**src/rtl/mac_vec_pipe_if.sv**
```systemverilog
`default_nettype none
// +----------------------------------------------------------------------+
// | mac_vec_pipe_if : operand/control and result bundle for mac_vec_pipe |
// | Rev 1.0                                                              |
// +----------------------------------------------------------------------+
interface mac_vec_pipe_if #(
  parameter int LANES = 4,
  parameter int A_W   = 8,
  parameter int B_W   = 8,
  parameter int ACC_W = 32
);
  logic                   in_valid;
  logic [LANES*A_W-1:0]   a;
  logic [LANES*B_W-1:0]   b;
  logic                   mode;
  logic                   sat_en;
  logic                   last;
  logic                   clr;
  logic [LANES*ACC_W-1:0] acc;
  logic [LANES*ACC_W-1:0] res;
  logic [LANES-1:0]       res_ovf;
  logic                   res_valid;

  modport master (
    output in_valid, a, b, mode, sat_en, last, clr,
    input  acc, res, res_ovf, res_valid
  );

  modport slave (
    input  in_valid, a, b, mode, sat_en, last, clr,
    output acc, res, res_ovf, res_valid
  );
endinterface
`default_nettype wire

```
**src/rtl/mac_vec_pipe.sv**
```systemverilog
`default_nettype none
// +----------------------------------------------------------------------+
// | mac_vec_pipe : LANES-wide two-stage signed MAC / residual accumulator |
// | with optional saturation, sticky overflow and last-beat snapshot.     |
// | Rev 1.0                                                               |
// +----------------------------------------------------------------------+
module mac_vec_pipe #(
  parameter int LANES              = 4,
  parameter int A_W                = 8,
  parameter int B_W                = 8,
  parameter int ACC_W              = 32,
  parameter int ENABLE_ZERO_BYPASS = 1
) (
  input  wire logic          clk,
  input  wire logic          rst,
  mac_vec_pipe_if.slave      bus
);

  localparam int P_W = A_W + B_W;

  if (ACC_W < A_W + B_W + 1) begin : g_acc_w_check
    $error("mac_vec_pipe: ACC_W must be at least A_W+B_W+1");
  end

  logic r_s1_valid;
  logic r_s1_mode;
  logic r_s1_sat;
  logic r_s1_last;
  logic r_res_valid;

  always_ff @(posedge clk or posedge rst) begin
    if (rst) begin
      r_s1_valid  <= 1'b0;
      r_s1_mode   <= 1'b0;
      r_s1_sat    <= 1'b0;
      r_s1_last   <= 1'b0;
      r_res_valid <= 1'b0;
    end else begin
      r_s1_valid  <= bus.in_valid & ~bus.clr;
      r_s1_mode   <= bus.mode;
      r_s1_sat    <= bus.sat_en;
      r_s1_last   <= bus.last;
      r_res_valid <= r_s1_valid & r_s1_last & ~bus.clr;
    end
  end

  assign bus.res_valid = r_res_valid;

  for (genvar g = 0; g < LANES; g++) begin : g_lane
    logic signed [A_W-1:0]   w_a;
    logic signed [B_W-1:0]   w_b;
    logic                    w_gate;
    logic signed [A_W-1:0]   w_ag;
    logic signed [B_W-1:0]   w_bg;
    logic signed [P_W-1:0]   w_mul;
    logic signed [P_W-1:0]   r_prod;
    logic signed [A_W-1:0]   r_a;
    logic [ACC_W-1:0]        w_addend;
    logic [ACC_W:0]          w_sum;
    logic                    w_ovf;
    logic [ACC_W-1:0]        w_store;
    logic [ACC_W-1:0]        r_acc;
    logic [ACC_W-1:0]        r_res;
    logic                    r_ovf;
    logic                    r_rovf;

    assign w_a    = bus.a[g*A_W +: A_W];
    assign w_b    = bus.b[g*B_W +: B_W];
    // Residual mode never uses the multiplier, so its inputs are parked at 0.
    assign w_gate = bus.mode | ((ENABLE_ZERO_BYPASS != 0) & ((w_a == '0) | (w_b == '0)));
    assign w_ag   = w_gate ? '0 : w_a;
    assign w_bg   = w_gate ? '0 : w_b;
    assign w_mul  = w_ag * w_bg;

    always_ff @(posedge clk or posedge rst) begin
      if (rst) begin
        r_prod <= '0;
        r_a    <= '0;
      end else begin
        r_prod <= w_mul;
        r_a    <= w_a;
      end
    end

    assign w_addend = r_s1_mode ? {{(ACC_W-A_W){r_a[A_W-1]}}, r_a}
                                : {{(ACC_W-P_W){r_prod[P_W-1]}}, r_prod};
    assign w_sum    = {r_acc[ACC_W-1], r_acc} + {w_addend[ACC_W-1], w_addend};
    assign w_ovf    = w_sum[ACC_W] ^ w_sum[ACC_W-1];
    // Clamp direction follows the true sign held in the extra sum bit.
    assign w_store  = (w_ovf && r_s1_sat)
                    ? (w_sum[ACC_W] ? {1'b1, {(ACC_W-1){1'b0}}} : {1'b0, {(ACC_W-1){1'b1}}})
                    : w_sum[ACC_W-1:0];

    always_ff @(posedge clk or posedge rst) begin
      if (rst) begin
        r_acc  <= '0;
        r_ovf  <= 1'b0;
        r_res  <= '0;
        r_rovf <= 1'b0;
      end else if (bus.clr) begin
        r_acc  <= '0;
        r_ovf  <= 1'b0;
      end else if (r_s1_valid) begin
        if (r_s1_last) begin
          r_res  <= w_store;
          r_rovf <= r_ovf | w_ovf;
          r_acc  <= '0;
          r_ovf  <= 1'b0;
        end else begin
          r_acc  <= w_store;
          r_ovf  <= r_ovf | w_ovf;
        end
      end
    end

    assign bus.acc[g*ACC_W +: ACC_W] = r_acc;
    assign bus.res[g*ACC_W +: ACC_W] = r_res;
    assign bus.res_ovf[g]            = r_rovf;
  end

endmodule
`default_nettype wire

```
**src/flat_wrapper.sv**
```systemverilog
// flat-port wrapper written by rule: the top's interface ports become plain ports
module mac_vec_pipe_flat 
#(
  parameter int LANES              = 4,
  parameter int A_W                = 8,
  parameter int B_W                = 8,
  parameter int ACC_W              = 32,
  parameter int ENABLE_ZERO_BYPASS = 1
)
  (clk, rst, bus_in_valid, bus_a, bus_b, bus_mode, bus_sat_en, bus_last, bus_clr, bus_acc, bus_res, bus_res_ovf, bus_res_valid);
  mac_vec_pipe_if #(.LANES(LANES), .A_W(A_W), .B_W(B_W), .ACC_W(ACC_W)) bus_i ();
  input  wire logic clk;
  input  wire logic rst;
  input wire logic [$bits(bus_i.in_valid)-1:0] bus_in_valid;
  input wire logic [$bits(bus_i.a)-1:0] bus_a;
  input wire logic [$bits(bus_i.b)-1:0] bus_b;
  input wire logic [$bits(bus_i.mode)-1:0] bus_mode;
  input wire logic [$bits(bus_i.sat_en)-1:0] bus_sat_en;
  input wire logic [$bits(bus_i.last)-1:0] bus_last;
  input wire logic [$bits(bus_i.clr)-1:0] bus_clr;
  output wire logic [$bits(bus_i.acc)-1:0] bus_acc;
  output wire logic [$bits(bus_i.res)-1:0] bus_res;
  output wire logic [$bits(bus_i.res_ovf)-1:0] bus_res_ovf;
  output wire logic [$bits(bus_i.res_valid)-1:0] bus_res_valid;
  assign bus_i.in_valid = bus_in_valid;
  assign bus_i.a = bus_a;
  assign bus_i.b = bus_b;
  assign bus_i.mode = bus_mode;
  assign bus_i.sat_en = bus_sat_en;
  assign bus_i.last = bus_last;
  assign bus_i.clr = bus_clr;
  assign bus_acc = bus_i.acc;
  assign bus_res = bus_i.res;
  assign bus_res_ovf = bus_i.res_ovf;
  assign bus_res_valid = bus_i.res_valid;
  mac_vec_pipe #(.LANES(LANES), .A_W(A_W), .B_W(B_W), .ACC_W(ACC_W), .ENABLE_ZERO_BYPASS(ENABLE_ZERO_BYPASS)) u_core (.clk(clk), .rst(rst), .bus(bus_i));
endmodule
```
**config.mk**
```make
export PLATFORM = ihp-sg13g2
export DESIGN_NAME = mac_vec_pipe_flat
export DESIGN_NICKNAME = d
export VERILOG_FILES = /design/src/rtl/mac_vec_pipe_if.sv /design/src/rtl/mac_vec_pipe.sv /design/src/flat_wrapper.sv
export SDC_FILE = /design/constraint.sdc
export NUM_CORES = 2
export LEC_CHECK = 0
export BUFFER_PORTS_ARGS = -buffer_cell sg13g2_buf_1
export CORE_MARGIN = 24
export CORE_UTILIZATION = 54
export CTS_CLUSTER_DIAMETER = 50
export DETAILED_ROUTE_END_ITERATION = 10
export PLACE_DENSITY = 0.73
export SLEW_MARGIN = 5
export SYNTH_ARGS = -nofsm -noshare
export SYNTH_HDL_FRONTEND = slang
export SYNTH_SLANG_ARGS = --single-unit
```
**constraint.sdc**
```tcl
create_clock -name clk -period 21.6 [get_ports clk]
set_input_delay 4.32 -clock clk [delete_from_list [all_inputs] [get_ports clk]]
set_output_delay 4.32 -clock clk [all_outputs]
set_load 0.01 [all_outputs]
```
**ihp-sg13g2_excerpts/config.mk**
```make
# From ihp-sg13g2/config.mk (excerpt)
# A value set with ?= is a default, which the design's own settings replace.
export DONT_USE_CELLS += \
sg13g2_lgcp_1 \
sg13g2_sighold \
sg13g2_slgcp_1 \
sg13g2_dfrbp_2
export IO_PLACER_V ?= Metal2
export IO_PLACER_H ?= Metal3
export CORE_MARGIN ?= 17.5
export PLACE_DENSITY ?= 0.65
export MIN_ROUTING_LAYER    ?= Metal2
export MAX_ROUTING_LAYER    ?= Metal5
```
**ihp-sg13g2_excerpts/tech.lef**
```lef
# From ihp-sg13g2/lef/sg13g2_tech.lef (excerpt)
LAYER Metal2
  TYPE ROUTING ;
  DIRECTION VERTICAL ;
  PITCH 0.48 ;
  WIDTH 0.20 ;
END Metal2
LAYER Metal3
  TYPE ROUTING ;
  DIRECTION HORIZONTAL ;
  PITCH 0.42 ;
  WIDTH 0.20 ;
END Metal3
LAYER Metal4
  TYPE ROUTING ;
  DIRECTION VERTICAL ;
  PITCH 0.48 ;
  WIDTH 0.20 ;
END Metal4
LAYER Metal5
  TYPE ROUTING ;
  DIRECTION HORIZONTAL ;
  PITCH 0.42 ;
  WIDTH 0.20 ;
END Metal5
# From ihp-sg13g2/lef/sg13g2_stdcell.lef (excerpt)
SITE CoreSite
  CLASS CORE ;
  SIZE 0.48 BY 3.78 ;
END CoreSite
```
**ihp-sg13g2_excerpts/setRC.tcl**
```tcl
# From ihp-sg13g2/setRC.tcl (excerpt)
# kohm/um and pF/um, for estimates until the routed wires are extracted.
set_layer_rc -layer Metal2 -resistance 2.53519E-03 -capacitance 1.69121E-04
set_layer_rc -layer Metal3 -resistance 1.54329E-03 -capacitance 1.82832E-04
set_layer_rc -layer Metal4 -resistance 6.31424E-04 -capacitance 1.66454E-04
set_layer_rc -layer Metal5 -resistance 6.84051E-04 -capacitance 8.57431E-05
set_wire_rc -signal -resistance 2.07259E-03 -capacitance 1.73072E-04
set_wire_rc -clock -resistance 2.48603E-03 -capacitance 1.44812E-04
```
**ihp-sg13g2_excerpts/cells.lib**
```liberty
/* An excerpt, not the whole library; the values are those that the flow read. It holds, for a
   selection of cell families, the type with the most instances after synthesis. Some cells of the
   worst setup path after synthesis are included. Some of that path's arcs have their delay table,
   with only the index points near the path's slews and loads. The other tables are samples, cut to
   their first index points. Other cells, attributes and tables are omitted. */
/* ihp-sg13g2/lib/sg13g2_stdcell_typ_1p20V_25C.lib */
library (sg13g2_stdcell_typ_1p20V_25C) {
  delay_model : table_lookup;
  capacitive_load_unit (1,pf);
  leakage_power_unit : "1pW";
  time_unit : "1ns";
  voltage_unit : "1V";
  nom_temperature : 25;
  nom_voltage : 1.2;
  operating_conditions (sg13g2_stdcell_typ_1p20V_25C) {
    process : 1;
    temperature : 25;
    voltage : 1.2;
  }
  power_lut_template (POWER_7x7ds1) {
    variable_1 : input_transition_time;
    variable_2 : total_output_net_capacitance;
  }
  lu_table_template (TIMING_DELAY_7x7ds1) {
    variable_1 : input_net_transition;
    variable_2 : total_output_net_capacitance;
  }
  cell (sg13g2_a21oi_1) {
    area : 9.072;
    pin (Y) {
      direction : "output";
      function : "!((A1*A2)+B1)";
      timing () {
        related_pin : "A1";
        timing_sense : negative_unate;
        timing_type : combinational;
        cell_rise (TIMING_DELAY_7x7ds1) {
          index_1 ("0.0186, 0.0966");
          index_2 ("0.001, 0.0234");
          values ( \
            "0.0469102, 0.178703", \
            "0.0726478, 0.211162" \
          );
        }
      }
    }
    pin (A1) {
      direction : "input";
      capacitance : 0.00301392;
    }
    pin (A2) {
      direction : "input";
      capacitance : 0.00304949;
    }
    pin (B1) {
      direction : "input";
      capacitance : 0.00287829;
    }
  }
  cell (sg13g2_and4_1) {
    area : 14.5152;
    pin (X) {
      direction : "output";
      function : "(A*B*C*D)";
      timing () {
        related_pin : "C";
        timing_sense : positive_unate;
        timing_type : combinational;
        cell_rise (TIMING_DELAY_7x7ds1) {
          index_1 ("0.0186, 0.0966");
          index_2 ("0.001, 0.0234, 0.039");
          values ( \
            "0.135677, 0.218892, 0.264012", \
            "0.163985, 0.247489, 0.292928" \
          );
        }
      }
    }
    pin (A) {
      direction : "input";
      capacitance : 0.00236977;
    }
    pin (B) {
      direction : "input";
      capacitance : 0.00249579;
    }
    pin (C) {
      direction : "input";
      capacitance : 0.00249119;
    }
    pin (D) {
      direction : "input";
      capacitance : 0.00249915;
    }
  }
  cell (sg13g2_buf_2) {
    area : 9.072;
    pin (X) {
      direction : "output";
      function : "A";
      timing () {
        related_pin : "A";
        timing_sense : positive_unate;
        timing_type : combinational;
        cell_fall (TIMING_DELAY_7x7ds1) {
          index_1 ("0.0186, 0.0966");
          index_2 ("0.001, 0.0468");
          values ( \
            "0.0610477, 0.122568", \
            "0.0973287, 0.160149" \
          );
        }
      }
    }
    pin (A) {
      direction : "input";
      capacitance : 0.00261926;
    }
  }
  cell (sg13g2_mux2_1) {
    area : 18.144;
    pin (X) {
      direction : "output";
      function : "(!S*A0)+(S*A1)";
      timing () {
        related_pin : "A0";
        timing_sense : positive_unate;
        timing_type : combinational;
        cell_fall (TIMING_DELAY_7x7ds1) {
          index_1 ("0.0186, 0.0966, 0.174");
          index_2 ("0.001, 0.0234");
          values ( \
            "0.0971854, 0.171616", \
            "0.128783, 0.204304", \
            "0.152721, 0.23051" \
          );
        }
      }
    }
    pin (A0) {
      direction : "input";
      capacitance : 0.00278055;
    }
    pin (A1) {
      direction : "input";
      capacitance : 0.00288461;
    }
    pin (S) {
      direction : "input";
      capacitance : 0.00505031;
    }
  }
  cell (sg13g2_nand2_1) {
    area : 7.2576;
    cell_leakage_power : 81.2456;
    pin (Y) {
      direction : "output";
      function : "!(A*B)";
    }
    pin (A) {
      direction : "input";
      capacitance : 0.00288593;
    }
    pin (B) {
      direction : "input";
      capacitance : 0.00297812;
    }
  }
  cell (sg13g2_o21ai_1) {
    area : 9.072;
    cell_leakage_power : 126.64;
    pin (Y) {
      direction : "output";
      function : "!((A1+A2)*B1)";
    }
    pin (A1) {
      direction : "input";
      capacitance : 0.00337155;
    }
    pin (A2) {
      direction : "input";
      capacitance : 0.0033406;
    }
    pin (B1) {
      direction : "input";
      capacitance : 0.00320963;
    }
  }
  cell (sg13g2_or4_1) {
    area : 14.5152;
    pin (X) {
      direction : "output";
      function : "(A+B+C+D)";
      timing () {
        related_pin : "A";
        timing_sense : positive_unate;
        timing_type : combinational;
        cell_fall (TIMING_DELAY_7x7ds1) {
          index_1 ("0.0186, 0.0966");
          index_2 ("0.001, 0.0234");
          values ( \
            "0.186325, 0.273292", \
            "0.21251, 0.299456" \
          );
        }
      }
    }
    pin (A) {
      direction : "input";
      capacitance : 0.00258785;
    }
    pin (B) {
      direction : "input";
      capacitance : 0.00249715;
    }
    pin (C) {
      direction : "input";
      capacitance : 0.00246439;
    }
    pin (D) {
      direction : "input";
      capacitance : 0.00238229;
    }
  }
  cell (sg13g2_xnor2_1) {
    area : 14.5152;
    cell_leakage_power : 194.767;
    pin (Y) {
      direction : "output";
      function : "!(A^B)";
      internal_power () {
        related_pin : "B";
        rise_power (POWER_7x7ds1) {
          index_1 ("0.0186, 0.0966");
          index_2 ("0.001, 0.0234, 0.039");
          values ( \
            "0.00795466, 0.0079216, 0.00774113", \
            "0.00761747, 0.00777512, 0.00773681" \
          );
        }
      }
    }
    pin (A) {
      direction : "input";
      capacitance : 0.00562179;
    }
    pin (B) {
      direction : "input";
      capacitance : 0.00508831;
    }
  }
}
```
== Word-level counts from Yosys, hierarchy flattened ==
Cells that the tools add are included.

* Register bits: 365
* Output and inout port bits: 261
* Input bits: 71

* Reductions and logical operators: 14
* Bitwise operators: 20
* Multiply operators: 4
* Add/sub/neg operators: 4
* Muxes and demuxes: 44

{| class="wikitable"
|+ Operators by type and width
! operator !! number
|-
| 32-bit 2-to-1 mux || 24
|-
| 32-bit by 32-bit adder with 33-bit output || 4
|-
| 8-bit logical NOT || 8
|-
| 8-bit by 8-bit multiplier with 16-bit output || 4
|-
| 8-bit 2-to-1 mux || 8
|-
| 1-bit 2-to-1 mux || 12
|-
| 1-bit OR || 12
|-
| 1-bit logical AND || 4
|-
| 1-bit bitwise XOR || 4
|-
| 1-bit bitwise AND || 3
|-
| 3-bit AND reduction || 1
|-
| 2-bit nonzero test || 1
|-
| 1-bit NOT || 1
|}

== Longest topological paths before layout ==
* Word-level depth: 8
* Gate-level depth with buffers: 28

== Worst setup path after synthesis ==
No wires, ideal clock.

* Path type: in2reg
* Start: input port bus_a[1]
* End: register u_core.g_lane[0].r_prod[14]
* Stages: 26
* Data arrival time: 7.018 ns
* Setup slack: 14.460 ns
* Library setup time: 0.122 ns
* Data required time: 21.478 ns
* Cells stage by stage: buf_8 > buf_4 > nand4_1 > buf_2 > xor2_1 > xnor2_1 > nand2_1 > xnor2_1 > or2_1 > buf_1 > a221oi_1 > o21ai_1 > buf_1 > a21oi_1 > a221oi_1 > or4_1 > buf_4 > a22oi_1 > and4_1 > buf_8 > nand2_1 > a21oi_1 > a221oi_1 > buf_4 > xor2_1 > mux2_1

* Longest elaborated chain between the ends: 5
* Elaborated cells between the ends (all ways): 6
* Classes of those cells: 1 x mul; 2 x mux; 2 x bitwise; 1 x reduce/logical

{| class="wikitable"
|+ RTL lines
! item !! RTL line !! text
|-
| start, declared || flat_wrapper.sv:15 || <nowiki>input wire logic [$bits(bus_i.a)-1:0] bus_a;</nowiki>
|-
| 8-bit logical NOT || mac_vec_pipe.sv:70 || <nowiki>assign w_gate = bus.mode | ((ENABLE_ZERO_BYPASS != 0) & ((w_a == '0) | (w_b == '0)));</nowiki>
|-
| 1-bit OR (2 in series) || mac_vec_pipe.sv:70 ||
|-
| 8-bit 2-to-1 mux, on equally long branches || mac_vec_pipe.sv:71, mac_vec_pipe.sv:72 ||
|-
| 8-bit by 8-bit multiplier with 16-bit output (*) || mac_vec_pipe.sv:73 || <nowiki>assign w_mul = w_ag * w_bg;</nowiki>
|-
| named net u_core.g_lane[0].w_mul[14] || mac_vec_pipe.sv:55 || <nowiki>logic signed [P_W-1:0] w_mul;</nowiki>
|-
| end signal, assigned || mac_vec_pipe.sv:80 || <nowiki>r_prod <= w_mul;</nowiki>
|-
| end, declared || mac_vec_pipe.sv:56 || <nowiki>logic signed [P_W-1:0] r_prod;</nowiki>
|}

Mark *: on every way through the listed nets, which the timed path passes. The rest lies on a longest branch.
A chain may end at the register's enable or synchronous reset.

== Final worst setup path ==
* Start: input port bus_mode
* End: register u_core.g_lane[1].r_prod[15]

* Longest elaborated chain between the ends: 3
* Elaborated cells between the ends (all ways): 4
* Classes of those cells: 1 x mul; 2 x mux; 1 x bitwise

{| class="wikitable"
|+ RTL lines
! item !! RTL line !! text
|-
| start, declared || flat_wrapper.sv:17 || <nowiki>input wire logic [$bits(bus_i.mode)-1:0] bus_mode;</nowiki>
|-
| 1-bit OR (*) || mac_vec_pipe.sv:70 ||
|-
| 8-bit 2-to-1 mux, on equally long branches || mac_vec_pipe.sv:71, mac_vec_pipe.sv:72 ||
|-
| 8-bit by 8-bit multiplier with 16-bit output (*) || mac_vec_pipe.sv:73 ||
|-
| named net u_core.g_lane[1].w_mul[15] || mac_vec_pipe.sv:55 ||
|-
| end signal, assigned || mac_vec_pipe.sv:80 ||
|-
| end, declared || mac_vec_pipe.sv:56 ||
|}

Marks and branches as above.

== Cells and area after synthesis, for the excerpt's cell types ==
{| class="wikitable"
|+ Cells by type
! cell !! number !! area (um2)
|-
| nand2_1 || 677 || 4913.4
|-
| o21ai_1 || 591 || 5361.6
|-
| xnor2_1 || 441 || 6401.2
|-
| a21oi_1 || 380 || 3447.4
|-
| buf_2 || 140 || 1270.1
|-
| mux2_1 || 64 || 1161.2
|-
| and4_1 || 20 || 290.3
|-
| or4_1 || 14 || 203.2
|-
| other types (34) || 2706 || 41255.2
|-
| total || 5033 || 64303.5
|}

== Cell delays on the worst setup path before layout ==
No wires, ideal clock.

* Path type: in2reg
* Input arrival: 4.3200 ns

{| class="wikitable"
|+ Arcs
! cell !! arc !! edge in and out !! slew at the input (ns) !! output load (pF) !! arc delay (ns)
|-
| buf_8 || A->X || rise->rise || 0.0000 || 0.0122 || 0.0512
|-
| buf_4 || A->X || rise->rise || 0.0188 || 0.0307 || 0.0952
|-
| nand4_1 || D->Y || rise->fall || 0.0473 || 0.0026 || 0.1051
|-
| buf_2 || A->X || fall->fall || 0.0699 || 0.0116 || 0.0993
|-
| xor2_1 || A->X || fall->rise || 0.0326 || 0.0169 || 0.1583
|-
| xnor2_1 || B->Y || rise->rise || 0.1668 || 0.0031 || 0.1262
|-
| nand2_1 || B->Y || rise->fall || 0.0807 || 0.0056 || 0.0757
|-
| xnor2_1 || A->Y || fall->fall || 0.0500 || 0.0081 || 0.1160
|-
| or2_1 || A->X || fall->fall || 0.0691 || 0.0022 || 0.1153
|-
| buf_1 || A->X || fall->fall || 0.0263 || 0.0087 || 0.0750
|-
| a221oi_1 || A2->Y || fall->rise || 0.0370 || 0.0035 || 0.1483
|-
| o21ai_1 || A2->Y || rise->fall || 0.1144 || 0.0022 || 0.0715
|-
| [... 2 more ...] || n/a || n/a || n/a || n/a || n/a
|-
| a221oi_1 || A2->Y || rise->fall || 0.1006 || 0.0026 || 0.0970
|-
| or4_1 || A->X || fall->fall || 0.0706 || 0.0036 || 0.2137
|-
| buf_4 || A->X || fall->fall || 0.0439 || 0.0145 || 0.0839
|-
| a22oi_1 || B1->Y || fall->rise || 0.0270 || 0.0025 || 0.0694
|-
| and4_1 || C->X || rise->rise || 0.0630 || 0.0087 || 0.1805
|-
| buf_8 || A->X || rise->rise || 0.0609 || 0.0207 || 0.0841
|-
| nand2_1 || B->Y || rise->fall || 0.0258 || 0.0062 || 0.0590
|-
| a21oi_1 || A1->Y || fall->rise || 0.0540 || 0.0031 || 0.0711
|-
| a221oi_1 || B2->Y || rise->fall || 0.0577 || 0.0036 || 0.0762
|-
| buf_4 || A->X || fall->fall || 0.0743 || 0.0119 || 0.0968
|-
| xor2_1 || A->X || fall->fall || 0.0262 || 0.0027 || 0.0952
|-
| mux2_1 || A0->X || fall->fall || 0.0611 || 0.0014 || 0.1158
|}

* Data arrival time: 7.0177 ns
* Data required time: 21.4781 ns
* Setup slack: 14.4604 ns

==> metrics.md <==
| Metric | Value |
|---|---|
| Outcome | finished, violations left |
| Failing checks | fanout limit |
| Sw Share | 26.31% |
| Final hold violation count | 0 |
| Design Area, Final | ~67000 µm² |
| # rows | 90 |
| Via density | around 6.5 |
| Clock network fraction of total power | between 30 and 40% |
| ANT nets after route | 0 |
| Crit path launch type | input port |
| Placer Congestion | 0.5885 |
| Buffers on Ports | 331 |
| Part of the power in registers | a little over two fifths |
| Final Cycle Share | a little under two fifths |
| Combinational Power Share | between 20% and 30% |
| Share of cells above drive strength 1 | under 10% |
| Metal3 Use GR | between 20% and 30% |
| Synth cell count leaders | nand2_1 (677), o21ai_1 (591), xnor2_1 (441), buf_1 (382), a21oi_1 (380) |
| GRT overflow | 0 |
| Internal power | ~2.0 mW |
| Synthesized area per cell | around 13 µm² |
| Leakage | ~3500 nW |
| Overall Global Routing Usage | around an eighth |
| Grt Metal2 use | 26.35% |
| Seq/Total Area, Yosys | between 20 and 30% |
| Yosys cell types | 42 |
| Total power draw | around 2.7 mW |
| Post-Syn Nets | about 5100 |
| CP Max Fanout | 8 |
| Pre-CTS setup slack | approximately 13000 ps |
| Routed via count | around 34000 |
| CP endpoint kind | flop |
| Worst min path class | flop to flop |
| WS Path Type | input port to flop |
| Placed Area | approximately 63000 µm² |
| Drt pass-1 iters | 5 |
| Final Skew | between 10 and 15 ps |
| Area contributors post-synth | dfrbpq_1 (28%), xnor2_1 (10%), o21ai_1 (8.3%) |
| Largest net degree at the start of global routing | 17 |
| Root Driver | buf_16 |
| Synthesis Warnings | 1 |
| Nets | about 5300 |
| Max VDD drop | 1.461 mV |
| Initial antenna violation count | 0 |
| Metal4 Usage GRT | 0.1330% |
| R2r setup slk | approximately 17000 ps |
| Count leader, synth | nand2_1 |
| Fin Setup TNS | 0 ps |
| Post-Layout Cell Count | 5215 |
| RSZ-0062 raised after global routing | no |
| Layout filler cell count | roughly 6600 |
| Drt total wl | about 140 mm |
| Synth-to-layout area growth | 4.723% |
| Core Box Area | approximately 120000 µm² |
| ANT cells | 0 |
| Syn Inst Count | between 5000 and 6000 |
| Total CTS buffers | 79 |
| Die Wd | about 390 µm |
| Post-CTS Hold Fix Bufs | 0 |
| Post-synth top flop | dfrbpq_1 |
| Die area | between 150000 and 200000 µm² |
| #FFs+latches synth | 365 |
| Slew @ Worst Pin | 605.4 ps |
| Worst Path Arrival | 8380 ps |
| Sw Pwr | approximately 0.71 mW |
| Setup Buffers After CTS | 0 |
| Slew Limit Fails | 0 |
| Initial core utilization | between 50% and 60% |
| Vias in the first global route | around 33000 |
| Slew HR | about three quarters |
| Post-Syn Area | 64310 µm² |
| H-tree level count | 4 |
| Req. time, crit path | ~22000 ps |
| Synth top area share | 27.81% |
| Tapcell count | 0 |
| Crit path time final | between 8000 and 9000 ps |
| Die Y | roughly 390 µm |
| HPWL Detailed | 117.3 mm |
| DRT iter0 DRCs | between 1500 and 2000 |
| Global-route wire length before repair | 219.1 mm |
| Post_cts resized | 0 |
| Clock sinks | roughly 370 |
| Final setup fails | 0 |
| Post-synth top area cell | dfrbpq_1 |
| Drt drc | 0 |
| Grt peak-use layer | Metal2 |
| Clock latency on the worst-skew pair | around 330 ps |
| Max-fanout violation count | 1 |
| Max Buffers Root-to-Sink | 3 |
| F_max | about 0.12 GHz |
| Max-Cap Viols | 0 |
| Clock Pin Slew Worst Setup and Hold Paths | approximately 20 ps |
| CTS tree | done |
| Post-Place Cells | roughly 5100 |
| I/O pin count | ~330 |
| Final Worst Setup Slack | ~13000 ps |
| Routed WL per cell | 27.37 µm |
| Pwr Density | 39.79 nW/µm² |
[area by class of cell]
| type | instances | area, µm² | area share (%) |
|---|---|---|---|
| clock buffers | 99 | 4273 | 6.345 |
| flip-flops and latches | 365 | 17880 | 26.55 |
| inverters | 177 | 976.1 | 1.449 |
| clock inverters | 17 | 136.1 | 0.2021 |
| repair buffers | 726 | 5269 | 7.824 |
| multi-input cells | 3831 | 38810 | 57.63 |
[power by group through the flow]
stage | sequential [mW] | clock (mW) | combinational, mW
finish | 1.13 | 0.894 | 0.651
global route | 1.14 | 0.924 | 0.720
CTS | 1.13 | 0.894 | 0.649
detailed placement | 1.14 | 0 | 0.645
global placement | 1.14 | 0 | 0.634
floorplan | 1.15 | 0 | 0.499
[layer usage]
metal / up-vias / wire, µm
Metal4: 11 / 5593
Metal3: 972 / 69860
Metal5: - / 155
Metal1: 17242 / -
Metal2: 15534 / 67140
[cells in the final DEF, fill, tap and decap left out, types with 14 or more instances in the layout]
cell,instances
buf_1,726
and2_1,111
nand4_1,45
a21oi_2,16
or2_1,75
nand3_1,133
nor2_2,16
a221oi_1,64
and3_1,37
nor2_1,359
nand2_1,677
a21oi_1,380
or3_1,24
dfrbpq_1,365
mux2_1,64
nor3_1,98
a22oi_1,112
and4_1,20
inv_1,179
nor2b_1,68
nand2b_1,106
nor4_1,37
buf_16,89
a21o_1,86
xor2_1,177
nor4_2,17
o21ai_1,591
nand3b_1,39
or4_1,14
xnor2_1,441
[sequential cells by signal, indices dropped and copies added, names as in the netlist]
name,flops
u_core.g_lane.r_acc,128
u_core.g_lane.r_res,128
u_core.g_lane.r_prod,64
u_core.g_lane.r_a,32
u_core.g_lane.r_ovf,4
u_core.g_lane.r_rovf,4
u_core.bus.res_valid,1
u_core.r_s1_last,1
u_core.r_s1_mode,1
u_core.r_s1_sat,1
u_core.r_s1_valid,1
[metrics by stage]
step,hold slack (ps),utilization [%]
floorplan,260.5,-
global placement,270.9,53.68
detailed placement,274.0,53.68
CTS,280.2,57.44
global route,290.4,57.44
finish,279.0,57.44
[cells by family (layout without fill, tap and decap cells)]
logic type	count (synthesis)	in the layout	share of synthesized area [%]
AND/OR/NAND/NOR	1898	1898	25.45
multiplexers	65	65	1.837
flip-flops	365	365	27.81
buffers and inverters	837	1019	11.85
XOR/XNOR	618	618	13.95
AO/OA/AOI/OAI	1250	1250	19.12
[worst max-delay path: stages]
cell and delay, ps:
buf_1 160, buf_1 210, buf_1 220, buf_1 180
buf_1 170, buf_1 150, buf_1 170, nor2_1 140
a22oi_1 110, xor2_1 210, xnor2_1 210, mux2_1 200
nor4_1 450, nand3_1 240, o21ai_1 200, o21ai_1 90
a21o_1 210, o21ai_1 120, nand2_1 70, a21oi_1 130
o21ai_1 110, o21ai_1 150, a21o_1 110, o21ai_1 40
[worst paths after layout]
kind,from,to,depth (start not counted)
max reg2reg,u_core.r_s1_mode,u_core.g_lane[1].r_res[7],24
max in group asynchronous,rst,u_core.g_lane[1].r_acc[4],9
max,bus_mode,u_core.g_lane[1].r_prod[15],24
min,u_core.g_lane[1].r_res[31],u_core.g_lane[1].r_res[31],2
min reg2reg,u_core.g_lane[1].r_res[31],u_core.g_lane[1].r_res[31],2
min in group asynchronous,rst,u_core.g_lane[3].r_prod[15],2
No activity file was read; power rests on OpenSTA's default activity.
